<file path="src/rtl/cmd_dispatch_pkg.sv">
// cmd_dispatch_pkg: shared types and constants for the command sequencer.
// Opcodes, response bytes, FSM states and cmd field positions.
package cmd_dispatch_pkg;

  localparam int unsigned CMD_W  = 16;
  localparam int unsigned RESP_W = 8;

  localparam int unsigned OP_HI   = 15;
  localparam int unsigned OP_LO   = 12;
  localparam int unsigned ADDR_HI = 11;
  localparam int unsigned ADDR_LO = 8;
  localparam int unsigned DATA_HI = 7;
  localparam int unsigned DATA_LO = 0;

  localparam logic [7:0] ACK = 8'hA5;
  localparam logic [7:0] NAK = 8'hEE;

  typedef enum logic [3:0] {
    OP_WR = 4'h1,
    OP_RD = 4'h2,
    OP_GO = 4'h3
  } op_e;

  typedef enum logic [2:0] {
    IDLE,
    DECODE,
    EXEC_WAIT,
    RESP,
    RESP_WAIT
  } state_e;

endpackage

</file>
<file path="src/rtl/cmd_dispatch_if.sv">
// cmd_dispatch_if: UART_wrapper <-> cmd_dispatch command/response link.
// master = UART_wrapper side, slave = cmd_dispatch side.
interface cmd_dispatch_if;
  import cmd_dispatch_pkg::*;

  logic              cmd_rdy;
  logic [CMD_W-1:0]  cmd;
  logic              clr_cmd_rdy;
  logic              send_resp;
  logic [RESP_W-1:0] resp;
  logic              resp_sent;

  modport master (
    output cmd_rdy,
    output cmd,
    output resp_sent,
    input  clr_cmd_rdy,
    input  send_resp,
    input  resp
  );

  modport slave (
    input  cmd_rdy,
    input  cmd,
    input  resp_sent,
    output clr_cmd_rdy,
    output send_resp,
    output resp
  );

endinterface

</file>
<file path="src/rtl/cmd_timer.sv">
// cmd_timer: loadable saturating down-counter for the GO timeout.
// Ports: clk, rst_n, load_i, en_i in; expired_o high while count is 0.
module cmd_timer #(
  parameter int unsigned TIMEOUT_CYC = 1000000
) (
  input  logic clk,
  input  logic rst_n,
  input  logic load_i,
  input  logic en_i,
  output logic expired_o
);

  localparam int unsigned W =
    (TIMEOUT_CYC > 0) ? $clog2(TIMEOUT_CYC + 1) : 1;
  localparam logic [W-1:0] LOAD_VAL = W'(TIMEOUT_CYC);

  logic [W-1:0] cnt_q;

  always_ff @(posedge clk or negedge rst_n) begin
    if (!rst_n) begin
      cnt_q <= '0;
    end else if (load_i) begin
      cnt_q <= LOAD_VAL;
    end else if (en_i && cnt_q != '0) begin
      cnt_q <= cnt_q - 1'b1;
    end
  end

  assign expired_o = (cnt_q == '0);

endmodule

</file>
<file path="src/rtl/cmd_dispatch.sv">
// cmd_dispatch: one-command/one-response sequencer behind UART_wrapper.
// Ports: uart (slave link), go_o/go_arg_o/go_done_i exec, cfg_regs_o, busy_o.
module cmd_dispatch
  import cmd_dispatch_pkg::*;
#(
  parameter int unsigned NUM_REGS    = 8,
  parameter int unsigned TIMEOUT_CYC = 1000000
) (
  input  logic                  clk,
  input  logic                  rst_n,
  cmd_dispatch_if.slave         uart,
  output logic                  go_o,
  output logic [11:0]           go_arg_o,
  input  logic                  go_done_i,
  output logic [NUM_REGS*8-1:0] cfg_regs_o,
  output logic                  busy_o
);

  localparam int unsigned AW =
    (NUM_REGS > 1) ? $clog2(NUM_REGS) : 1;

  state_e      state_q;
  logic [15:0] cmd_q;
  logic [7:0]  resp_q;
  logic [11:0] go_arg_q;
  logic [7:0]  cfg_q [NUM_REGS];

  logic [3:0]    op;
  logic [3:0]    addr;
  logic [7:0]    data;
  logic          addr_ok;
  logic [AW-1:0] idx;
  logic          is_go;
  logic          tmr_load;
  logic          tmr_en;
  logic          tmr_exp;

  assign op      = cmd_q[OP_HI:OP_LO];
  assign addr    = cmd_q[ADDR_HI:ADDR_LO];
  assign data    = cmd_q[DATA_HI:DATA_LO];
  assign addr_ok = 32'(addr) < NUM_REGS;
  assign idx     = addr[AW-1:0];
  assign is_go   = (op == OP_GO);

  assign tmr_load = (state_q == DECODE) && is_go;
  assign tmr_en   = (state_q == EXEC_WAIT);

  cmd_timer #(
    .TIMEOUT_CYC(TIMEOUT_CYC)
  ) u_timer (
    .clk      (clk),
    .rst_n    (rst_n),
    .load_i   (tmr_load),
    .en_i     (tmr_en),
    .expired_o(tmr_exp)
  );

  always_ff @(posedge clk or negedge rst_n) begin
    if (!rst_n) begin
      state_q  <= IDLE;
      cmd_q    <= '0;
      resp_q   <= '0;
      go_arg_q <= '0;
      cfg_q    <= '{default: '0};
    end else begin
      unique case (state_q)
        IDLE: begin
          if (uart.cmd_rdy) begin
            cmd_q   <= uart.cmd;
            state_q <= DECODE;
          end
        end
        DECODE: begin
          state_q <= RESP;
          unique case (1'b1)
            (op == OP_WR) && addr_ok: begin
              cfg_q[idx] <= data;
              resp_q     <= ACK;
            end
            (op == OP_RD) && addr_ok: begin
              resp_q <= cfg_q[idx];
            end
            is_go: begin
              go_arg_q <= cmd_q[11:0];
              state_q  <= EXEC_WAIT;
            end
            default: begin
              resp_q <= NAK;
            end
          endcase
        end
        EXEC_WAIT: begin
          // completion beats a same-cycle expiry
          if (go_done_i) begin
            resp_q  <= ACK;
            state_q <= RESP;
          end else if (tmr_exp) begin
            resp_q  <= NAK;
            state_q <= RESP;
          end
        end
        RESP: begin
          state_q <= RESP_WAIT;
        end
        RESP_WAIT: begin
          if (uart.resp_sent) begin
            state_q <= IDLE;
          end
        end
        default: begin
          state_q <= IDLE;
        end
      endcase
    end
  end

  // consume in the same cycle the command is latched
  assign uart.clr_cmd_rdy =
    rst_n && (state_q == IDLE) && uart.cmd_rdy;
  assign uart.send_resp = (state_q == RESP);
  // resp_q is settled before RESP and held through RESP_WAIT
  assign uart.resp      = resp_q;
  assign go_o           = tmr_load;
  assign go_arg_o       = go_arg_q;
  assign busy_o         = (state_q != IDLE);

  for (genvar i = 0; i < NUM_REGS; i++) begin : g_cfg
    assign cfg_regs_o[8*i +: 8] = cfg_q[i];
  end

endmodule

</file>
<file path="src/flat_wrapper.sv">
// flat-port wrapper written by rule: the top's interface ports become plain ports
module cmd_dispatch_flat import cmd_dispatch_pkg::*;
#(
  parameter int unsigned NUM_REGS    = 8,
  parameter int unsigned TIMEOUT_CYC = 1000000
)
  (clk, rst_n, go_o, go_arg_o, go_done_i, cfg_regs_o, busy_o, uart_cmd_rdy, uart_cmd, uart_resp_sent, uart_clr_cmd_rdy, uart_send_resp, uart_resp);
  cmd_dispatch_if uart_i ();
  input  logic clk;
  input  logic rst_n;
  output logic go_o;
  output logic [11:0] go_arg_o;
  input  logic go_done_i;
  output logic [NUM_REGS*8-1:0] cfg_regs_o;
  output logic busy_o;
  input wire logic [$bits(uart_i.cmd_rdy)-1:0] uart_cmd_rdy;
  input wire logic [$bits(uart_i.cmd)-1:0] uart_cmd;
  input wire logic [$bits(uart_i.resp_sent)-1:0] uart_resp_sent;
  output wire logic [$bits(uart_i.clr_cmd_rdy)-1:0] uart_clr_cmd_rdy;
  output wire logic [$bits(uart_i.send_resp)-1:0] uart_send_resp;
  output wire logic [$bits(uart_i.resp)-1:0] uart_resp;
  assign uart_i.cmd_rdy = uart_cmd_rdy;
  assign uart_i.cmd = uart_cmd;
  assign uart_i.resp_sent = uart_resp_sent;
  assign uart_clr_cmd_rdy = uart_i.clr_cmd_rdy;
  assign uart_send_resp = uart_i.send_resp;
  assign uart_resp = uart_i.resp;
  cmd_dispatch #(.NUM_REGS(NUM_REGS), .TIMEOUT_CYC(TIMEOUT_CYC)) u_core (.clk(clk), .rst_n(rst_n), .uart(uart_i), .go_o(go_o), .go_arg_o(go_arg_o), .go_done_i(go_done_i), .cfg_regs_o(cfg_regs_o), .busy_o(busy_o));
endmodule
</file>
<file path="config.mk">
export PLATFORM = ihp-sg13g2
export DESIGN_NAME = cmd_dispatch_flat
export DESIGN_NICKNAME = d
export VERILOG_FILES = /design/src/rtl/cmd_dispatch_pkg.sv /design/src/rtl/cmd_dispatch_if.sv /design/src/rtl/cmd_timer.sv /design/src/rtl/cmd_dispatch.sv /design/src/flat_wrapper.sv
export SDC_FILE = /design/constraint.sdc
export NUM_CORES = 1
export LEC_CHECK = 0
export BUFFER_PORTS_ARGS = -buffer_cell sg13g2_buf_1
export CELL_PAD_IN_SITES_DETAIL_PLACEMENT = 0
export CELL_PAD_IN_SITES_GLOBAL_PLACEMENT = 1
export CORE_MARGIN = 24
export CORE_UTILIZATION = 32
export CTS_CLUSTER_DIAMETER = 50
export DETAILED_ROUTE_END_ITERATION = 7
export HOLD_SLACK_MARGIN = 0.06
export MAX_ROUTING_LAYER = Metal4
export PLACE_DENSITY_LB_ADDON = 0.1
export SETUP_SLACK_MARGIN = 0.3
export SLEW_MARGIN = 20
export SYNTH_ARGS = -nofsm -noshare
export SYNTH_HDL_FRONTEND = slang
export SYNTH_SLANG_ARGS = --single-unit
</file>
<file path="constraint.sdc">
create_clock -name clk -period 1.8 [get_ports clk]
set_input_delay 0.18 -clock clk [delete_from_list [all_inputs] [get_ports clk]]
set_output_delay 0.18 -clock clk [all_outputs]
set_load 0.03 [all_outputs]
</file>
<file path="ihp-sg13g2_excerpts/config.mk">
# From ihp-sg13g2/config.mk (excerpt)
# A value set with ?= is a default, which the design's own settings replace.
export DONT_USE_CELLS += \
sg13g2_lgcp_1 \
sg13g2_sighold \
sg13g2_slgcp_1 \
sg13g2_dfrbp_2
export IO_PLACER_V ?= Metal2
export IO_PLACER_H ?= Metal3
export CORE_MARGIN ?= 17.5
export PLACE_DENSITY ?= 0.65
export MIN_ROUTING_LAYER    ?= Metal2
export MAX_ROUTING_LAYER    ?= Metal5
</file>
<file path="ihp-sg13g2_excerpts/tech.lef">
# From ihp-sg13g2/lef/sg13g2_tech.lef (excerpt)
LAYER Metal1
  TYPE ROUTING ;
  DIRECTION HORIZONTAL ;
  PITCH 0.42 ;
  WIDTH 0.16 ;
END Metal1
LAYER Metal2
  TYPE ROUTING ;
  DIRECTION VERTICAL ;
  PITCH 0.48 ;
  WIDTH 0.20 ;
END Metal2
LAYER Metal3
  TYPE ROUTING ;
  DIRECTION HORIZONTAL ;
  PITCH 0.42 ;
  WIDTH 0.20 ;
END Metal3
LAYER Metal4
  TYPE ROUTING ;
  DIRECTION VERTICAL ;
  PITCH 0.48 ;
  WIDTH 0.20 ;
END Metal4
LAYER Metal5
  TYPE ROUTING ;
  DIRECTION HORIZONTAL ;
  PITCH 0.42 ;
  WIDTH 0.20 ;
END Metal5
# From ihp-sg13g2/lef/sg13g2_stdcell.lef (excerpt)
SITE CoreSite
  CLASS CORE ;
  SIZE 0.48 BY 3.78 ;
END CoreSite
</file>
<file path="ihp-sg13g2_excerpts/setRC.tcl">
# From ihp-sg13g2/setRC.tcl (excerpt)
# kohm/um and pF/um, for estimates until the routed wires are extracted.
set_layer_rc -layer Metal2 -resistance 2.53519E-03 -capacitance 1.69121E-04
set_layer_rc -layer Metal3 -resistance 1.54329E-03 -capacitance 1.82832E-04
set_layer_rc -layer Metal4 -resistance 6.31424E-04 -capacitance 1.66454E-04
set_layer_rc -layer Metal5 -resistance 6.84051E-04 -capacitance 8.57431E-05
set_wire_rc -signal -resistance 2.07259E-03 -capacitance 1.73072E-04
set_wire_rc -clock -resistance 2.48603E-03 -capacitance 1.44812E-04
</file>
<file path="ihp-sg13g2_excerpts/cells.lib">
/* Excerpt of the cell library that the flow read, with its values unchanged. It holds, for a
   selection of cell families, the type with the most instances after synthesis (run 1). Some cells
   of the worst setup path after layout (run 1) are included. Some of that path's arcs have their
   delay table, with only the index points near the path's slews and loads. Where several tables fit
   an arc's edges, the slowest sets its delay; tables that set no delay on this path are left out.
   The other tables are samples, cut to their first index points. Everything else is left out. */
/* ihp-sg13g2/lib/sg13g2_stdcell_typ_1p20V_25C.lib */
library (sg13g2_stdcell_typ_1p20V_25C) {
  delay_model : table_lookup;
  capacitive_load_unit (1,pf);
  leakage_power_unit : "1pW";
  time_unit : "1ns";
  voltage_unit : "1V";
  nom_temperature : 25;
  nom_voltage : 1.2;
  operating_conditions (sg13g2_stdcell_typ_1p20V_25C) {
    process : 1;
    temperature : 25;
    voltage : 1.2;
  }
  power_lut_template (POWER_7x7ds1) {
    variable_1 : input_transition_time;
    variable_2 : total_output_net_capacitance;
  }
  lu_table_template (TIMING_DELAY_7x7ds1) {
    variable_1 : input_net_transition;
    variable_2 : total_output_net_capacitance;
  }
  power_lut_template (passive_POWER_7x1ds1) {
    variable_1 : input_transition_time;
  }
  cell (sg13g2_buf_1) {
    area : 7.2576;
    cell_leakage_power : 110.317;
    pin (X) {
      direction : "output";
      function : "A";
      timing () {
        related_pin : "A";
        timing_sense : positive_unate;
        timing_type : combinational;
        cell_fall (TIMING_DELAY_7x7ds1) {
          index_1 ("0.0186, 0.0966, 0.174");
          index_2 ("0.001, 0.0234, 0.039, 0.0648, 0.108");
          values ( \
            "0.0526983, 0.107891, 0.142774, 0.200168, 0.296146", \
            "0.0854813, 0.142136, 0.177085, 0.234525, 0.330515", \
            "0.105421, 0.163464, 0.198522, 0.256115, 0.352066" \
          );
        }
      }
    }
    pin (A) {
      direction : "input";
      capacitance : 0.00226339;
      rise_capacitance : 0.00229273;
      fall_capacitance : 0.00223405;
    }
  }
  cell (sg13g2_dfrbpq_1) {
    area : 48.9888;
    cell_leakage_power : 510.516;
    pin (Q) {
      direction : "output";
      function : "IQ";
      timing () {
        related_pin : "CLK";
        timing_sense : non_unate;
        timing_type : rising_edge;
        cell_fall (TIMING_DELAY_7x7ds1) {
          index_1 ("0.0186, 0.0966");
          index_2 ("0.0234, 0.039");
          values ( \
            "0.209118, 0.243731", \
            "0.246853, 0.281603" \
          );
        }
      }
    }
    pin (CLK) {
      direction : "input";
      capacitance : 0.00276968;
      rise_capacitance : 0.00296935;
      fall_capacitance : 0.00253673;
      internal_power () {
        rise_power (passive_POWER_7x1ds1) {
          index_1 ("0.0186, 0.0966");
          values ( \
            "0.0110468, 0.0106605" \
          );
        }
      }
    }
    pin (D) {
      direction : "input";
      capacitance : 0.00141962;
      rise_capacitance : 0.00140953;
      fall_capacitance : 0.00142972;
    }
    pin (RESET_B) {
      direction : "input";
      capacitance : 0.00508666;
      rise_capacitance : 0.00509659;
      fall_capacitance : 0.00507838;
    }
    ff (IQ,IQN) {
      clear : "RESET_B'";
      clocked_on : "CLK";
      next_state : "D";
    }
  }
  cell (sg13g2_mux2_1) {
    area : 18.144;
    cell_leakage_power : 246.339;
    pin (X) {
      direction : "output";
      function : "(!S*A0)+(S*A1)";
      timing () {
        related_pin : "S";
        timing_sense : negative_unate;
        timing_type : combinational;
        when : "(A0 * !A1)";
        cell_rise (TIMING_DELAY_7x7ds1) {
          index_1 ("0.174, 0.3294");
          index_2 ("0.001, 0.0234");
          values ( \
            "0.169573, 0.238893", \
            "0.198968, 0.268352" \
          );
        }
      }
      internal_power () {
        related_pin : "S";
        rise_power (POWER_7x7ds1) {
          index_1 ("0.0186, 0.0966");
          index_2 ("0.001, 0.0234");
          values ( \
            "0.00907677, 0.00945737", \
            "0.00898543, 0.00934673" \
          );
        }
      }
    }
    pin (A0) {
      direction : "input";
      capacitance : 0.00278055;
      rise_capacitance : 0.00282301;
      fall_capacitance : 0.00273808;
    }
    pin (A1) {
      direction : "input";
      capacitance : 0.00288461;
      rise_capacitance : 0.0029269;
      fall_capacitance : 0.00284232;
    }
    pin (S) {
      direction : "input";
      capacitance : 0.00505031;
      rise_capacitance : 0.00509659;
      fall_capacitance : 0.00500403;
    }
  }
  cell (sg13g2_nor4_2) {
    area : 21.7728;
    pin (Y) {
      direction : "output";
      function : "!(A+B+C+D)";
      timing () {
        related_pin : "A";
        timing_sense : negative_unate;
        timing_type : combinational;
        cell_rise (TIMING_DELAY_7x7ds1) {
          index_1 ("0.0186, 0.0966, 0.174");
          index_2 ("0.001, 0.0468, 0.078");
          values ( \
            "0.111204, 0.386114, 0.570494", \
            "0.13666, 0.41212, 0.597162", \
            "0.153314, 0.431654, 0.616906" \
          );
        }
      }
    }
    pin (A) {
      direction : "input";
      capacitance : 0.00575888;
      rise_capacitance : 0.00569235;
      fall_capacitance : 0.0058254;
    }
    pin (B) {
      direction : "input";
      capacitance : 0.00571716;
      rise_capacitance : 0.00569981;
      fall_capacitance : 0.0057345;
    }
    pin (C) {
      direction : "input";
      capacitance : 0.00567206;
      rise_capacitance : 0.00570015;
      fall_capacitance : 0.00564397;
    }
    pin (D) {
      direction : "input";
      capacitance : 0.00553397;
      rise_capacitance : 0.00571868;
      fall_capacitance : 0.00534926;
    }
  }
}
</file>
Cells and area after synthesis (run 1), for the excerpt's cell types
{"cell_type": "dfrbpq_1", "n": 123, "area_um2": 6025.6}
{"cell_type": "mux2_1", "n": 108, "area_um2": 1959.6}
{"cell_type": "buf_1", "n": 25, "area_um2": 181.4}
{"cell_type": "nor4_2", "n": 3, "area_um2": 65.3}
{"cell_type": "other types (31)", "n": 202, "area_um2": 2164.4}
{"cell_type": "all cells", "n": 461, "area_um2": 10396.3}

Worst setup path after layout (run 1), arc by arc
Loads are pin plus wire capacitance. Wire resistance can move a delay away from a plain table lookup.
{"block": "layout_launch", "path_kind": "reg-to-reg", "launch_clock_arrival_ns": 0.3648}
{"cell_type": "dfrbpq_1", "arc": "CLK to Q", "edge_in_out": "rise to fall", "input_wire_delay_ns": 0.0000, "in_slew_ns": 0.0256, "output_load_pF": 0.0311, "cell_delay_ns": 0.2295, "t_out_ns": 0.5943}
{"cell_type": "buf_1", "arc": "A to X", "edge_in_out": "fall to fall", "input_wire_delay_ns": 0.0001, "in_slew_ns": 0.1008, "output_load_pF": 0.0175, "cell_delay_ns": 0.1283, "t_out_ns": 0.7226}
{"cell_type": "nor4_2", "arc": "A to Y", "edge_in_out": "fall to rise", "input_wire_delay_ns": 0.0001, "in_slew_ns": 0.0636, "output_load_pF": 0.0038, "cell_delay_ns": 0.1430, "t_out_ns": 0.8657}
{"cell_type": "buf_2", "arc": "A to X", "edge_in_out": "rise to rise", "input_wire_delay_ns": 0.0000, "in_slew_ns": 0.1004, "output_load_pF": 0.0191, "cell_delay_ns": 0.1226, "t_out_ns": 0.9883}
{"cell_type": "buf_1", "arc": "A to X", "edge_in_out": "rise to rise", "input_wire_delay_ns": 0.0003, "in_slew_ns": 0.0511, "output_load_pF": 0.0080, "cell_delay_ns": 0.0842, "t_out_ns": 1.0728}
{"cell_type": "nand3_1", "arc": "B to Y", "edge_in_out": "rise to fall", "input_wire_delay_ns": 0.0000, "in_slew_ns": 0.0422, "output_load_pF": 0.0033, "cell_delay_ns": 0.0751, "t_out_ns": 1.1479}
{"cell_type": "buf_1", "arc": "A to X", "edge_in_out": "fall to fall", "input_wire_delay_ns": 0.0000, "in_slew_ns": 0.0821, "output_load_pF": 0.0967, "cell_delay_ns": 0.2978, "t_out_ns": 1.4458}
{"cell_type": "mux2_1", "arc": "S to X", "edge_in_out": "fall to rise", "input_wire_delay_ns": 0.0023, "in_slew_ns": 0.3012, "output_load_pF": 0.0024, "cell_delay_ns": 0.1981, "t_out_ns": 1.6462}
{"block": "layout_capture", "t_arrival_ns": 1.6462, "required_time_ns": 2.0464, "slack_ns": 0.4001}

==> results.txt, run 1 <==
- Master cell of the clock root buffer: sg13g2_buf_8
- Antenna diode count: 0
- Dividing the final minimum period by the clock period gives 77.8%.
- Max-slew violation count: 0
* Final ANT Viol Nets: 0
- Number of cells traversed by the worst hold path: 3
- Summing all multi-input logic gate instances after layout gives 4010 µm².
- In this run the static leakage power is 1260 nW.
- H-Tree Depth: 5
- Fraction of layout instances using a drive strength above 1: 12.2%
- For this run, the post-layout net count is 705.
- Setup violations remaining at the end of the flow were counted as 0.
* Final Core Density: 41.8%
- After synthesis the cells add up to 10,400 µm².
- In the final timing run, aggregate negative setup slack is 0 ns.
* Outcome: complete, but fails checks
- The routed design uses 307 µm of Metal4 wire.
* DP Cell Count: 606
* Worst Reg2Reg Path Length in Cells: 7
- Transition at the pin with the smallest max-transition slack: 0.399 ns
- In the routed design, unresolved DRC markers number 0.
- CTS tree: done
* WL final: 25,200 µm
- Num ports: 109
- In this run the most critical hold path is launched from uart_cmd_rdy.
* Die outline area: 52,100 µm²
- Number of inserted filler cells in the final layout: 1,911
- Routed signal wires occupy layers up through Metal4.
- Averaged over all synthesized cells, the footprint is 22.6 µm².
* Most area-hungry cell type in the Yosys netlist: sg13g2_dfrbpq_1
* Endpoint, Worst Hold: u_core.state_q[0]$_DFFE_PN0P_
- Maximum clock skew at final layout: 0.00405 ns
* Number of max-fanout violations in the final report: 1
* Fraction of post-synthesis cell area in the top cell type by area: 58.0%
- PD cells: 930 nW/µm²
* Via count of the first global-routing pass: 4,855
- Global-route wire length before repair: 37,600 µm
* Yosys cell types: 35
- In the post-synthesis netlist, the biggest area contributors are sg13g2_dfrbpq_1, sg13g2_mux2_1, sg13g2_mux4_1.
* Final Instance Count excl. Fillers: 687
- Clock-pin slew was measured on the worst setup and hold paths at 0.03 ns.
- The initial utilization of the core area, before any placement, comes to 32.5%.
- Relative to the synthesized area, the layout overhead comes to 28.5%.
* Sequential cell area: 6030 µm²
- Yosys warnings: 1
- Max-cap violations in this run came to 0.
- Count of endpoints failing hold in the final timing report: 0
- Drt via density: 6.16
- Commonest cells post-synth: sg13g2_dfrbpq_1, sg13g2_mux2_1, sg13g2_buf_1
- Counting flops and latches in the post-synthesis netlist gives 123.
- Most used standard cell by instance count after synthesis: sg13g2_dfrbpq_1
- Clock tree synthesis inserted a total of 49 buffers.
* Die height: 228 µm
* Net count after synthesis: 482
- Critical path required time: 2.05 ns
- At the end of routability-driven placement, the weighted congestion stood at 0.659.
- Period minus WS final: 1.40 ns
- Kind of end point of the critical path: flip-flop
- Metal2 Routed Length: 12,400 µm
- Clock Sinks: 123
- The checks that failed: max-fanout violations.
- The tightest hold path in the finished design has a slack of 0.0871 ns.
- STA classifies the critical path startpoint as a flip-flop.
- 1st-iter DRT viols: 205
- DPL Wire Length: 19,600 µm
- Critical path start-end classification: reg -> reg
- Largest net degree at the start of global routing: 17
- Part of the Yosys area used for sequential elements: 58.0%
- Dividing the detail-routed wire length by the instance count gives 36.7 µm.
- Register-to-register setup slack: 0.40 ns
- Congestion Overflow GR: 0
- First-pass detailed-route iteration total: 4
- Data arrival time of the worst path: 1.65 ns
- Timing-limited maximum frequency: 714 MHz
- Global routing used 9.15% of the available tracks.
* Path type of the worst min-delay path: in -> reg
- End of the worst register-to-register path: u_core.cfg_regs_o[33]$_DFFE_PN0P_
- The floorplan has 47 rows.
* Flip-flop cell with the highest count after synthesis: sg13g2_dfrbpq_1
* N_taps: 0
- The initial antenna violation count is 0.
- Worst-Skew Late Latency: 0.37 ns
- The startpoint identified for the worst register-to-register timing path is u_core.state_q[1]$_DFFE_PN0P_.
- Measured against its own limit, the worst slew margin works out to 84.1%.
* Number of port buffers: 108
- Setup repair after global routing left no endpoint under its margin.
* Synth Instances: 461
- The clock passes through at most 3 buffers.
* CP Max Fanout: 8
* Die Wd: 228 µm
- Largest voltage drop on the vdd net: 11.3 mV
- Core region area: 32,000 µm²
- Total vias in the final route: 4,232
- After detailed routing, the Metal3 layer carries 12,500 µm of wire.
[cells by family after synthesis]
| kind of cell | Yosys count | share of synthesized area [%] |
|---|---|---|
| compound gates | 61 | 5.98 |
| buf+inv | 47 | 3.70 |
| flops | 123 | 58.0 |
| mux | 117 | 22.0 |
| simple gates | 110 | 9.97 |
| xor+xnor | 3 | 0.419 |
[power by group]
part / internal (W) / switching, W
registers: 0.00507 / 0.000579
clock network: 0.00264 / 0.00104
logic: 0.00140 / 0.00171
[per-layer routing]
layer / vias to the layer above / global-route usage (%)
Metal3: 31 / 11.9
Metal4: 0 / 0.0508
Metal5: - / -
Metal2: 1992 / 14.8
Metal1: 2209 / -
[layout by cell type (no fill, tap or decap), drive strengths merged]
cell type    count
and4             1
inv             16
and3             3
a21o             7
dlygate4sd3     17
and2             5
xor2             2
or4              1
or3              4
nand2b          11
nand4            4
a22oi            6
mux4             8
nand2           19
nor4             7
xnor2            1
dfrbpq         123
nor2b           10
nor2            16
mux2           109
nor3             8
o21ai           20
buf            240
a21oi           22
nand3           13
or2              8
a221oi           6
[worst max-delay path: stages (launching register included)]
cell             delay (ns)
sg13g2_dfrbpq_1        0.23
sg13g2_buf_1           0.13
sg13g2_nor4_2          0.14
sg13g2_buf_2           0.12
sg13g2_buf_1           0.08
sg13g2_nand3_1         0.08
sg13g2_buf_1           0.30
sg13g2_mux2_1          0.20
[state kept, by name, indices dropped and copies added (netlist names)]
| signal | count |
|---|---|
| u_core.cfg_regs_o | 64 |
| u_core.go_arg_o | 12 |
| u_core.state_q | 3 |
| u_core.uart.resp | 8 |
| u_core.u_timer.cnt_q | 20 |
| u_core.cmd_q | 16 |
[timing repair]
item                                   in CTS  in global routing
resized for setup                           1                  8
setup buffers                               3                  7
pin swaps                                   2                  3
setup endpoints to repair                  14                 57
endpoints found under the hold margin      17                  0
hold buffers                               17                  0
[how the worst max path moves through the flow]
stage,from,endpoint
6_report,u_core.state_q[1]$_DFFE_PN0P_,u_core.cfg_regs_o[33]$_DFFE_PN0P_
3_3_place_gp,u_core.cmd_q[8]$_DFFE_PN0P_,u_core.uart.resp[1]$_DFFE_PN0P_
4_1_cts,u_core.cmd_q[8]$_DFFE_PN0P_,u_core.uart.resp[1]$_DFFE_PN0P_
5_1_grt,u_core.state_q[1]$_DFFE_PN0P_,u_core.cfg_regs_o[59]$_DFFE_PN0P_
3_5_place_dp,u_core.u_timer.cnt_q[0]$_DFFE_PN0P_,u_core.uart.resp[7]$_DFFE_PN0P_
2_1_floorplan,u_core.cmd_q[11]$_DFFE_PN0P_,u_core.cfg_regs_o[10]$_DFFE_PN0P_
[per-stage QoR]
step                      cell area, µm²  power [W]  setup WS [ns]
after floorplan                    10400    0.00768          0.592
after detailed placement           11400    0.00878          0.276
after global placement             11400    0.00875          0.314
after CTS                          13300     0.0125          0.314
final                              13400     0.0124          0.400
after global routing               13400     0.0130          0.309
[area by class of cell]
| type | instances | area share [%] |
|---|---|---|
| repair buffers | 208 | 13.0 |
| clock buffers | 49 | 11.3 |
| clock inverters | 5 | 0.204 |
| inverters | 11 | 0.462 |
| flip-flops and latches | 123 | 45.1 |
| multi-input cells | 291 | 30.0 |
Note: power is estimated with default switching activity, not from simulation.
==> inputs of run 2 (changes only) <==
Clock period 1.8 ns to 1.2 ns, I/O delays scaled along.
==> run 2 against run 1 <==
The flow finishes with violations (max-fanout violations, negative setup slack). Design area rose by 12%. Power grew 60%. Hold slack improved by 0.057 ns. Sequential share of layout area shrank 4.5 points. Count of clock-buffer cells in the layout rose by 1. Critical path type unchanged. Critical endpoint is now u_core.u_timer.cnt_q[2]$_DFFE_PN0P_. Highest routed layer unchanged.
==> results.txt, run 2 (synthesis results as in run 1) <==
- Critical path depth: 8 (+1)
* Number of flip-flops in the largest register: 64 (unchanged)
* Placer congestion estimate: 0.651 (-1.3%)
- The final sum of negative setup slack was -0.423 ns (-0.423 ns).
- The number of sinks on the clock net came to 123 (unchanged).
- The number of buffers inserted by port buffering was 108 (unchanged).
- Global-route wire length before repair: 38,900 µm (+3.4%)
- Crit-path max cell delay: 0.21 ns (-0.09 ns)
- Among all stages on the critical path, the largest delay is contributed by sg13g2_nor4_2.
* Final Core Density: 46.6% (+4.8 points)
- The number of fillers in the final layout is 1,853 (-3.0%).
- The worst reg2reg path depth was 8 (+1).
- The arrival time of the worst setup path was 1.49 ns (-0.16 ns).
- Number of buffers between clock root and the deepest sink: 3 (unchanged)
- The tapcell count was 0 (unchanged).
- The maximum fanout encountered on the critical timing path is 4 (-4).
- Setup repair after global routing could not meet its margin everywhere.
- Final ANT Viol Nets: 0 (unchanged)
- The number of global-route vias before repair came to 4,991 (+2.8%).
- Lkg Pwr: 1190 nW (-5.0%)
* Congestion Overflow GR: 0 (unchanged)
- The flow ran to the end, but the final reports show violations.
- Die outline area: 52,100 µm² (unchanged)
- Layout Area Growth over Synthesis: 43.4%
- The critical path data required time was 1.45 ns (-0.60 ns).
- The overall track demand over capacity in global routing came to 9.49% (+0.34 points).
- The clock latency of the later-clocked register in the worst-skew pair is 0.37 ns (about the same).
* Final worst hold slack: 0.144 ns (+0.0570 ns)
* Total vias in the final route: 4,459 (+5.4%)
- The ratio of final minimum period to clock period is 104% (+26 points).
- Core region area: 32,000 µm² (unchanged)
* Relative max-transition margin: 91.0% (+6.9 points)
* Drt via density: 5.91 (-4.1%)
- H-Tree Depth: 5 (unchanged)
- Fraction of layout instances using a drive strength above 1: 30.6% (+18 points)
* Gate family responsible for the most delay along the worst path: simple AND/OR/NAND/NOR gates
- Setup slack after layout: -0.0431 ns (-0.443 ns)
- The highest clock rate came to 804 MHz (+13%).
- By startpoint and endpoint, the worst setup path is classified as reg -> reg.
- Maxcap violations: 0 (unchanged)
- Detailed-route wire length per cell: 34.8 µm (-5.1%)
- The final reports fail on max-fanout violations, negative setup slack.
- The time the worst path needs with I/O delays and setup was 1.24 ns (-0.157 ns).
- The cell sitting at the root of the clock tree is a sg13g2_buf_8.
* Clock buffer count from CTS: 49 (unchanged)
- The sum of Metal4 wire segment lengths after detailed routing was 297 µm (-3.3%).
* List of cells traversed by the critical path: nor4_2 > buf_1 > buf_1 > and3_2 > buf_1 > a21oi_2 > nor2_2 > a21o_1
- The number of nets in the finished design is 772 (+9.5%).
* Launching element type of the critical path: flip-flop
- The total wire length after detailed routing came to 26,300 µm (+4.3%).
- The count of inserted antenna diode cells came to 0 (unchanged).
- The max-fanout violation count came to 1 (unchanged).
- The chip width came to 228 µm (unchanged).
* Post-route DRC violation count: 0 (unchanged)
* Final count of negative-setup-slack endpoints: 26 (+26)
- Path type of the worst min-delay path: in -> reg
- The initial antenna violation count was 0 (unchanged).
* # rows: 47 (unchanged)
- The number of buffers and inverters on the critical path is 3 (-1).
- The total half-perimeter wirelength after legalization and detailed placement came to 20,000 µm (+1.7%).
* Die height: 228 µm (unchanged)
- STA classifies the critical path endpoint as a flip-flop.
* Cell seen most often among critical-path stages: sg13g2_buf_1
* Commonest non-fill, non-tap cell in the layout: sg13g2_buf_1
- Transition at the pin with the smallest max-transition slack: 0.225 ns (-0.174 ns)
* Initial core utilization: 32.5% (unchanged)
- The maximum number of pins on one net before global-route repair was 17 (unchanged).
- Count of endpoints failing hold in the final timing report: 0 (unchanged)
- Number of cells traversed by the worst hold path: 4 (+1)
* Num ports: 109 (unchanged)
* Clock edge transition at the registers on the reported setup and hold paths: 0.02 ns (about the same)
* CTS tree: done
* 1st-iter DRT viols: 135 (-34%)
- First-pass detailed-route iteration total: 4 (unchanged)
* PD cells: 1330 nW/µm² (+43%)
- Commonest cells after routing, fill and taps aside: sg13g2_buf_1, sg13g2_mux2_1, sg13g2_dfrbpq_1
- Metal3 WL post-DR: 12,600 µm (+0.92%)
* Metal2 Routed Length: 13,400 µm (+7.8%)
- The worst clock skew came to 0.00856 ns (+0.00451 ns).
- Max-slew violation count: 0 (unchanged)
- The maximum VDD drop is 10.9 mV (-3.2%).
[run 2: cell count changes in the layout (fill, tap and decap cells not counted), sizes merged]
cell and delta:
dlygate4sd3 +2, buf +66
[run 2: final timing paths]
kind                                                startpoint                             endpoint  slack, ns
min in group asynchronous                                rst_n    u_core.cfg_regs_o[49]$_DFFE_PN0P_       0.20
setup / recovery           u_core.u_timer.cnt_q[0]$_DFFE_PN0P_  u_core.u_timer.cnt_q[2]$_DFFE_PN0P_      -0.04
max in group asynchronous                                rst_n     u_core.cfg_regs_o[5]$_DFFE_PN0P_       0.67
hold / removal                                       go_done_i      u_core.uart.resp[0]$_DFFE_PN0P_       0.14
hold reg to reg                 u_core.go_arg_o[9]$_DFFE_PN0P_       u_core.go_arg_o[9]$_DFFE_PN0P_       0.29
setup reg to reg           u_core.u_timer.cnt_q[0]$_DFFE_PN0P_  u_core.u_timer.cnt_q[2]$_DFFE_PN0P_      -0.04
[run 2: area by class of cell]
type | instances | area, µm² | area share (%)
sequential | 123 | 6060 | 40.6
multi-input combinational | 291 | 4120 | 27.6
timing repair buffer | 275 | 3120 | 21.0
clock buffer | 50 | 1510 | 10.1
inverter | 11 | 67.1 | 0.450
clock inverter | 5 | 27.2 | 0.183
[run 2: worst reg2reg max path, stage by stage, from the launching register on]
cell             delay [ns]
sg13g2_dfrbpq_2        0.18
sg13g2_nor4_2          0.22
sg13g2_buf_1           0.13
sg13g2_buf_1           0.07
sg13g2_and3_2          0.15
sg13g2_buf_1           0.08
sg13g2_a21oi_2         0.07
sg13g2_nor2_2          0.10
sg13g2_a21o_1          0.13
[run 2: power by group]
group	total (W)	internal, W	switching [W]
Clock	0.00555	0.00397	0.00158
Sequential	0.00839	0.00763	0.000756
Combinational	0.00592	0.00298	0.00293
Total	0.0199	0.0146	0.00527
[run 2: layer usage]
metal | share of wire (%) | vias to the layer above | GRT usage [%]
Metal5 | 0 | - | -
Metal4 | 1.1 | 0 | 0
Metal3 | 48 | 41 | 12.0
Metal2 | 51 | 2073 | 15.7
Metal1 | - | 2345 | -
[run 2: repair_timing]
item	CTS	global route
gates resized for setup	66	92
endpoints found under the setup margin	145	171
setup buffers	18	15
hold buffers	19	0
hold endpoints to repair	18	0
pin swaps	18	13
[run 2: per-stage QoR]
step	worst slack, ns	instances	area, µm²	power, W
finish	-0.0431	755	14900	0.0199
global route	-0.149	755	14900	0.0208
CTS	-0.0470	740	14400	0.0196
detailed placement	-0.0516	648	12100	0.0136
global placement	-0.0448	648	12100	0.0136
floorplan	0.00618	461	10600	0.0116
==> inputs of run 3 (changes only) <==
Settings changed: ABC_AREA from default to 1.
==> run 3 against run 2 <==
The flow still finishes with violations (max-fanout violations, negative setup slack). Critical endpoint is now u_core.u_timer.cnt_q[8]$_DFFE_PN0P_. Worst setup slack got worse by 0.29 ns. Via count is 23% higher. Clock skew fell by 0.0014 ns. Sequential cell count stayed put.
==> results.txt, run 3 <==
* Yosys cell types: 27 (-23%)
* # rows: 46 (-2.1%)
- The final reports fail on max-fanout violations, negative setup slack.
* Power consumption: 0.0197 W (-0.95%)
- Critical path start-end classification: reg -> reg
* Cell seen most often among critical-path stages: sg13g2_buf_1
* Critical path required time: 1.45 ns (about the same)
* Total Nets Final: 983 (+27%)
- Detailed-route wire length per cell: 30.3 µm (-13%)
- Antenna diode count: 0 (unchanged)
- The share of the yosys chip area belonging to registers came to 59.9% (+1.9 points).
* Data arrival time of the worst path: 1.78 ns (+0.29 ns)
- The final setup slack of the worst path came to -0.331 ns (-0.288 ns).
- The number of synthesized register bits was 123 (unchanged).
- The post-CTS clock slew at the launch and capture registers of the worst setup and hold paths was 0.02 ns (about the same).
- Total vias in the final route: 5,496 (+23%)
- In the layout the commonest cells are sg13g2_buf_1, sg13g2_dfrbpq_1, sg13g2_buf_8.
- First-pass detailed-route iteration total: 4 (unchanged)
* Initial core utilization: 32.7% (+0.16 points)
- Launching element type of the critical path: flip-flop
* Largest voltage drop on the vdd net: 27.6 mV (+150%)
- The proportion of netlist area held by the largest area contributor was 59.9% (+1.9 points).
- The number of buffers inserted by port buffering was 108 (unchanged).
- Transition at the pin with the smallest max-transition slack: 0.290 ns (+0.0648 ns)
* CTS tree: done
- Grouping stages by cell kind, the critical path spends the most delay in buffers and inverters.
* Global-route wire length before repair: 42,200 µm (+8.3%)
- Worst-Skew Late Latency: 0.37 ns (about the same)
* Core region area: 30,800 µm² (-3.7%)
* Synth Instances: 597 (+30%)
* Congestion Overflow GR: 0 (unchanged)
- Timing-limited maximum frequency: 653 MHz (-19%)
- Master cell of the clock root buffer: sg13g2_buf_8
* Path type of the worst min-delay path: in -> reg
* Period minus WS final: 1.53 ns (+0.288 ns)
- Period utilisation layout: 128% (+24 points)
* DPL Wire Length: 21,200 µm (+6.0%)
- Max-slew violation count: 0 (unchanged)
* Xor-xnor portion of the synthesized cell area: 0.577% (+0.16 points)
- The overall track demand over capacity in global routing was 10.3% (+0.83 points).
- The number of max-cap violations is 0 (unchanged).
- Final count of negative-setup-slack endpoints: 99 (+280%)
- The worst slack at placement is -0.337 ns (-0.285 ns).
- Synthesized-area fraction occupied by ao, oa, aoi and oai cells: 12.9% (+6.9 points)
- Metal2 Track Usage GR: 18.9% (+3.1 points)
- The max-fanout violation count was 1 (unchanged).
- Metal3 demand-to-capacity share in global routing: 11.7% (-0.31 points)
* Number of flip-flops in the largest register: 64 (unchanged)
- Clock buffer count from CTS: 49 (unchanged)
- The number of fillers in the final layout was 1,750 (-5.6%).
- The tapcell count was 0 (unchanged).
- By area, the combinational part of the netlist is dominated by simple AND/OR/NAND/NOR gates.
* List of cells traversed by the critical path: nor2_2 > nand4_1 > nor3_2 > buf_1 > buf_1 > buf_1 > buf_1 > buf_1 > buf_1 > buf_1 > buf_2 > nand3_1 > buf_1 > nand2b_1 > nand2_1 > nand2_1
- Maximum clock skew at final layout: 0.00720 ns (-0.00136 ns)
* Most used standard cell by instance count after synthesis: sg13g2_nand2_1
* Flip-flop cell with the highest count after synthesis: sg13g2_dfrbpq_1
* Commonest non-fill, non-tap cell in the layout: sg13g2_buf_1
- Most area-hungry cell type in the Yosys netlist: sg13g2_dfrbpq_1
- The mean instance size in the synthesized netlist is 16.9 µm² (-25%).
- The number of levels the H-tree was split into is 5 (unchanged).
- The combined area of all synthesized cells was 10,100 µm² (-3.2%).
* Largest net degree at the start of global routing: 17 (unchanged)
- Fraction of layout instances using a drive strength above 1: 37.3% (+6.7 points)
* Outcome: complete, but fails checks
* Number of buffers between clock root and the deepest sink: 3 (unchanged)
- Compared with the post-synthesis result, the final layout area differs by 58.1%.
- WL final: 29,300 µm (+11%)
- Yosys warnings: 1 (unchanged)
- Area fraction in and, or, nand and nor cells after synthesis: 21.3% (+11 points)
* Via count of the first global-routing pass: 5,712 (+14%)
* Buf/Inv on CP: 9 (+6)
- The number of sinks on the clock net was 123 (unchanged).
* Post-route DRC violation count: 0 (unchanged)
- The leakage power total came to 1070 nW (-10%).
* Placer congestion estimate: 0.662 (+1.7%)
- The share of cell area taken by muxes after synthesis is 0.721% (-21 points).
- The chip width is 225 µm (-1.3%).
- The initial antenna violation count was 0 (unchanged).
- The layer flagged by global routing as most heavily used is Metal2.
* Die height: 225 µm (-1.3%)
- The per-cell via count in the routed design was 5.70 (-3.6%).
* Count of endpoints failing hold in the final timing report: 0 (unchanged)
- The highest cell delay on the worst timing path is 0.18 ns (-0.03 ns).
* PD cells: 1240 nW/µm² (-7.2%)
- Ranked by instance count, the synthesized netlist is headed by sg13g2_nand2_1, sg13g2_dfrbpq_1, sg13g2_o21ai_1.
- The number of nets in the synthesized netlist came to 618 (+28%).
- Setup repair after global routing could not meet its margin everywhere.
- Num ports: 109 (unchanged)
* Kind of end point of the critical path: flip-flop
- The maximum fanout encountered on the critical timing path is 4 (unchanged).
- The sequential cell area was 6070 µm² (+0.15%).
- Main area contributors after synthesis: sg13g2_dfrbpq_1, sg13g2_nand2_1, sg13g2_o21ai_1
* Metal4 Resource Use GR: 0% (unchanged)
* Final Core Density: 51.7% (+5.0 points)
- Final ANT Viol Nets: 0 (unchanged)
- Relative max-transition margin: 88.4% (-2.6 points)
- The footprint of the multi-input gates came to 4060 µm² (-1.6%).
- Slowest cell on the critical path: sg13g2_dfrbpq_2
- The starting DRC count in detailed routing is 310 (+130%).
- Die outline area: 50,800 µm² (-2.5%)
## run 3: cell types whose count changed in the layout (fill, tap and decap cells not counted), sizes merged, moves of 26 or more
cell / delta
nand3: +26
o21ai: +56
mux2: -105
nor2: +31
nand2: +126
buf: +65
## run 3: stage by stage
stage	TNS, ns	instances	hold slack, ns	cell area (µm²)
final	-15.20	965	0.189	15900
after floorplan	-10.14	597	0.217	10400
after global routing	-24.23	965	0.195	15900
after CTS	-8.00	948	0.166	14900
after detailed placement	-8.65	831	0.282	12100
after global placement	-6.09	831	0.276	12100
## run 3: worst paths after layout
check | start | endpoint | slack, ns | cells past startpoint
hold / removal | go_done_i | u_core.uart.resp[3]$_DFFE_PN0P_ | 0.19 | 6
hold reg to reg | u_core.uart.resp[1]$_DFFE_PN0P_ | u_core.uart.resp[1]$_DFFE_PN0P_ | 0.28 | 2
setup / recovery | u_core.u_timer.cnt_q[0]$_DFFE_PN0P_ | u_core.u_timer.cnt_q[8]$_DFFE_PN0P_ | -0.33 | 16
max in group asynchronous | rst_n | u_core.cmd_q[10]$_DFFE_PN0P_ | 0.62 | 3
min in group asynchronous | rst_n | u_core.cfg_regs_o[57]$_DFFE_PN0P_ | 0.24 | 2
setup reg to reg | u_core.u_timer.cnt_q[0]$_DFFE_PN0P_ | u_core.u_timer.cnt_q[8]$_DFFE_PN0P_ | -0.33 | 16
## run 3: layout make-up
class,instances,area share [%]
Sequential cell,123,38.1
Multi-Input combinational cell,412,25.5
Timing Repair Buffer,340,25.4
Clock buffer,49,9.45
Inverter,36,1.38
Clock inverter,5,0.171
## run 3: repair_timing
action	4_1_cts	5_1_grt
pin swaps	15	23
setup buffers	45	17
endpoints found under the setup margin	150	178
gates resized for setup	128	183
endpoints found under the hold margin	18	0
hold buffers	18	0
## run 3: power by group
group | internal, W | switching, W | total (W)
Combinational | 0.00264 | 0.00343 | 0.00606
Sequential | 0.00744 | 0.000608 | 0.00805
Clock | 0.00396 | 0.00159 | 0.00555
## run 3: layer usage
layer | routed length, µm | part of all wire (%)
Metal4 | 527 | 1.8
Metal2 | 16400 | 56
Metal3 | 12400 | 42
Metal5 | 0 | 0
## run 3: worst register-to-register path: stages, from the launching register on
cell             delay (ns)
sg13g2_dfrbpq_2        0.18
sg13g2_nor2_2          0.07
sg13g2_nand4_1         0.15
sg13g2_nor3_2          0.12
sg13g2_buf_1           0.09
sg13g2_buf_1           0.06
sg13g2_buf_1           0.07
sg13g2_buf_1           0.08
sg13g2_buf_1           0.07
sg13g2_buf_1           0.06
sg13g2_buf_1           0.07
sg13g2_buf_2           0.09
sg13g2_nand3_1         0.10
sg13g2_buf_1           0.09
sg13g2_nand2b_1        0.04
sg13g2_nand2_1         0.05
sg13g2_nand2_1         0.03
## run 3: cell families (layout without fill, tap and decap cells)
logic type / after synthesis / after routing
simple gates: 268 / 268
flops: 123 / 123
compound gates: 136 / 136
buf+inv: 62 / 430
xor+xnor: 4 / 4
mux: 4 / 4
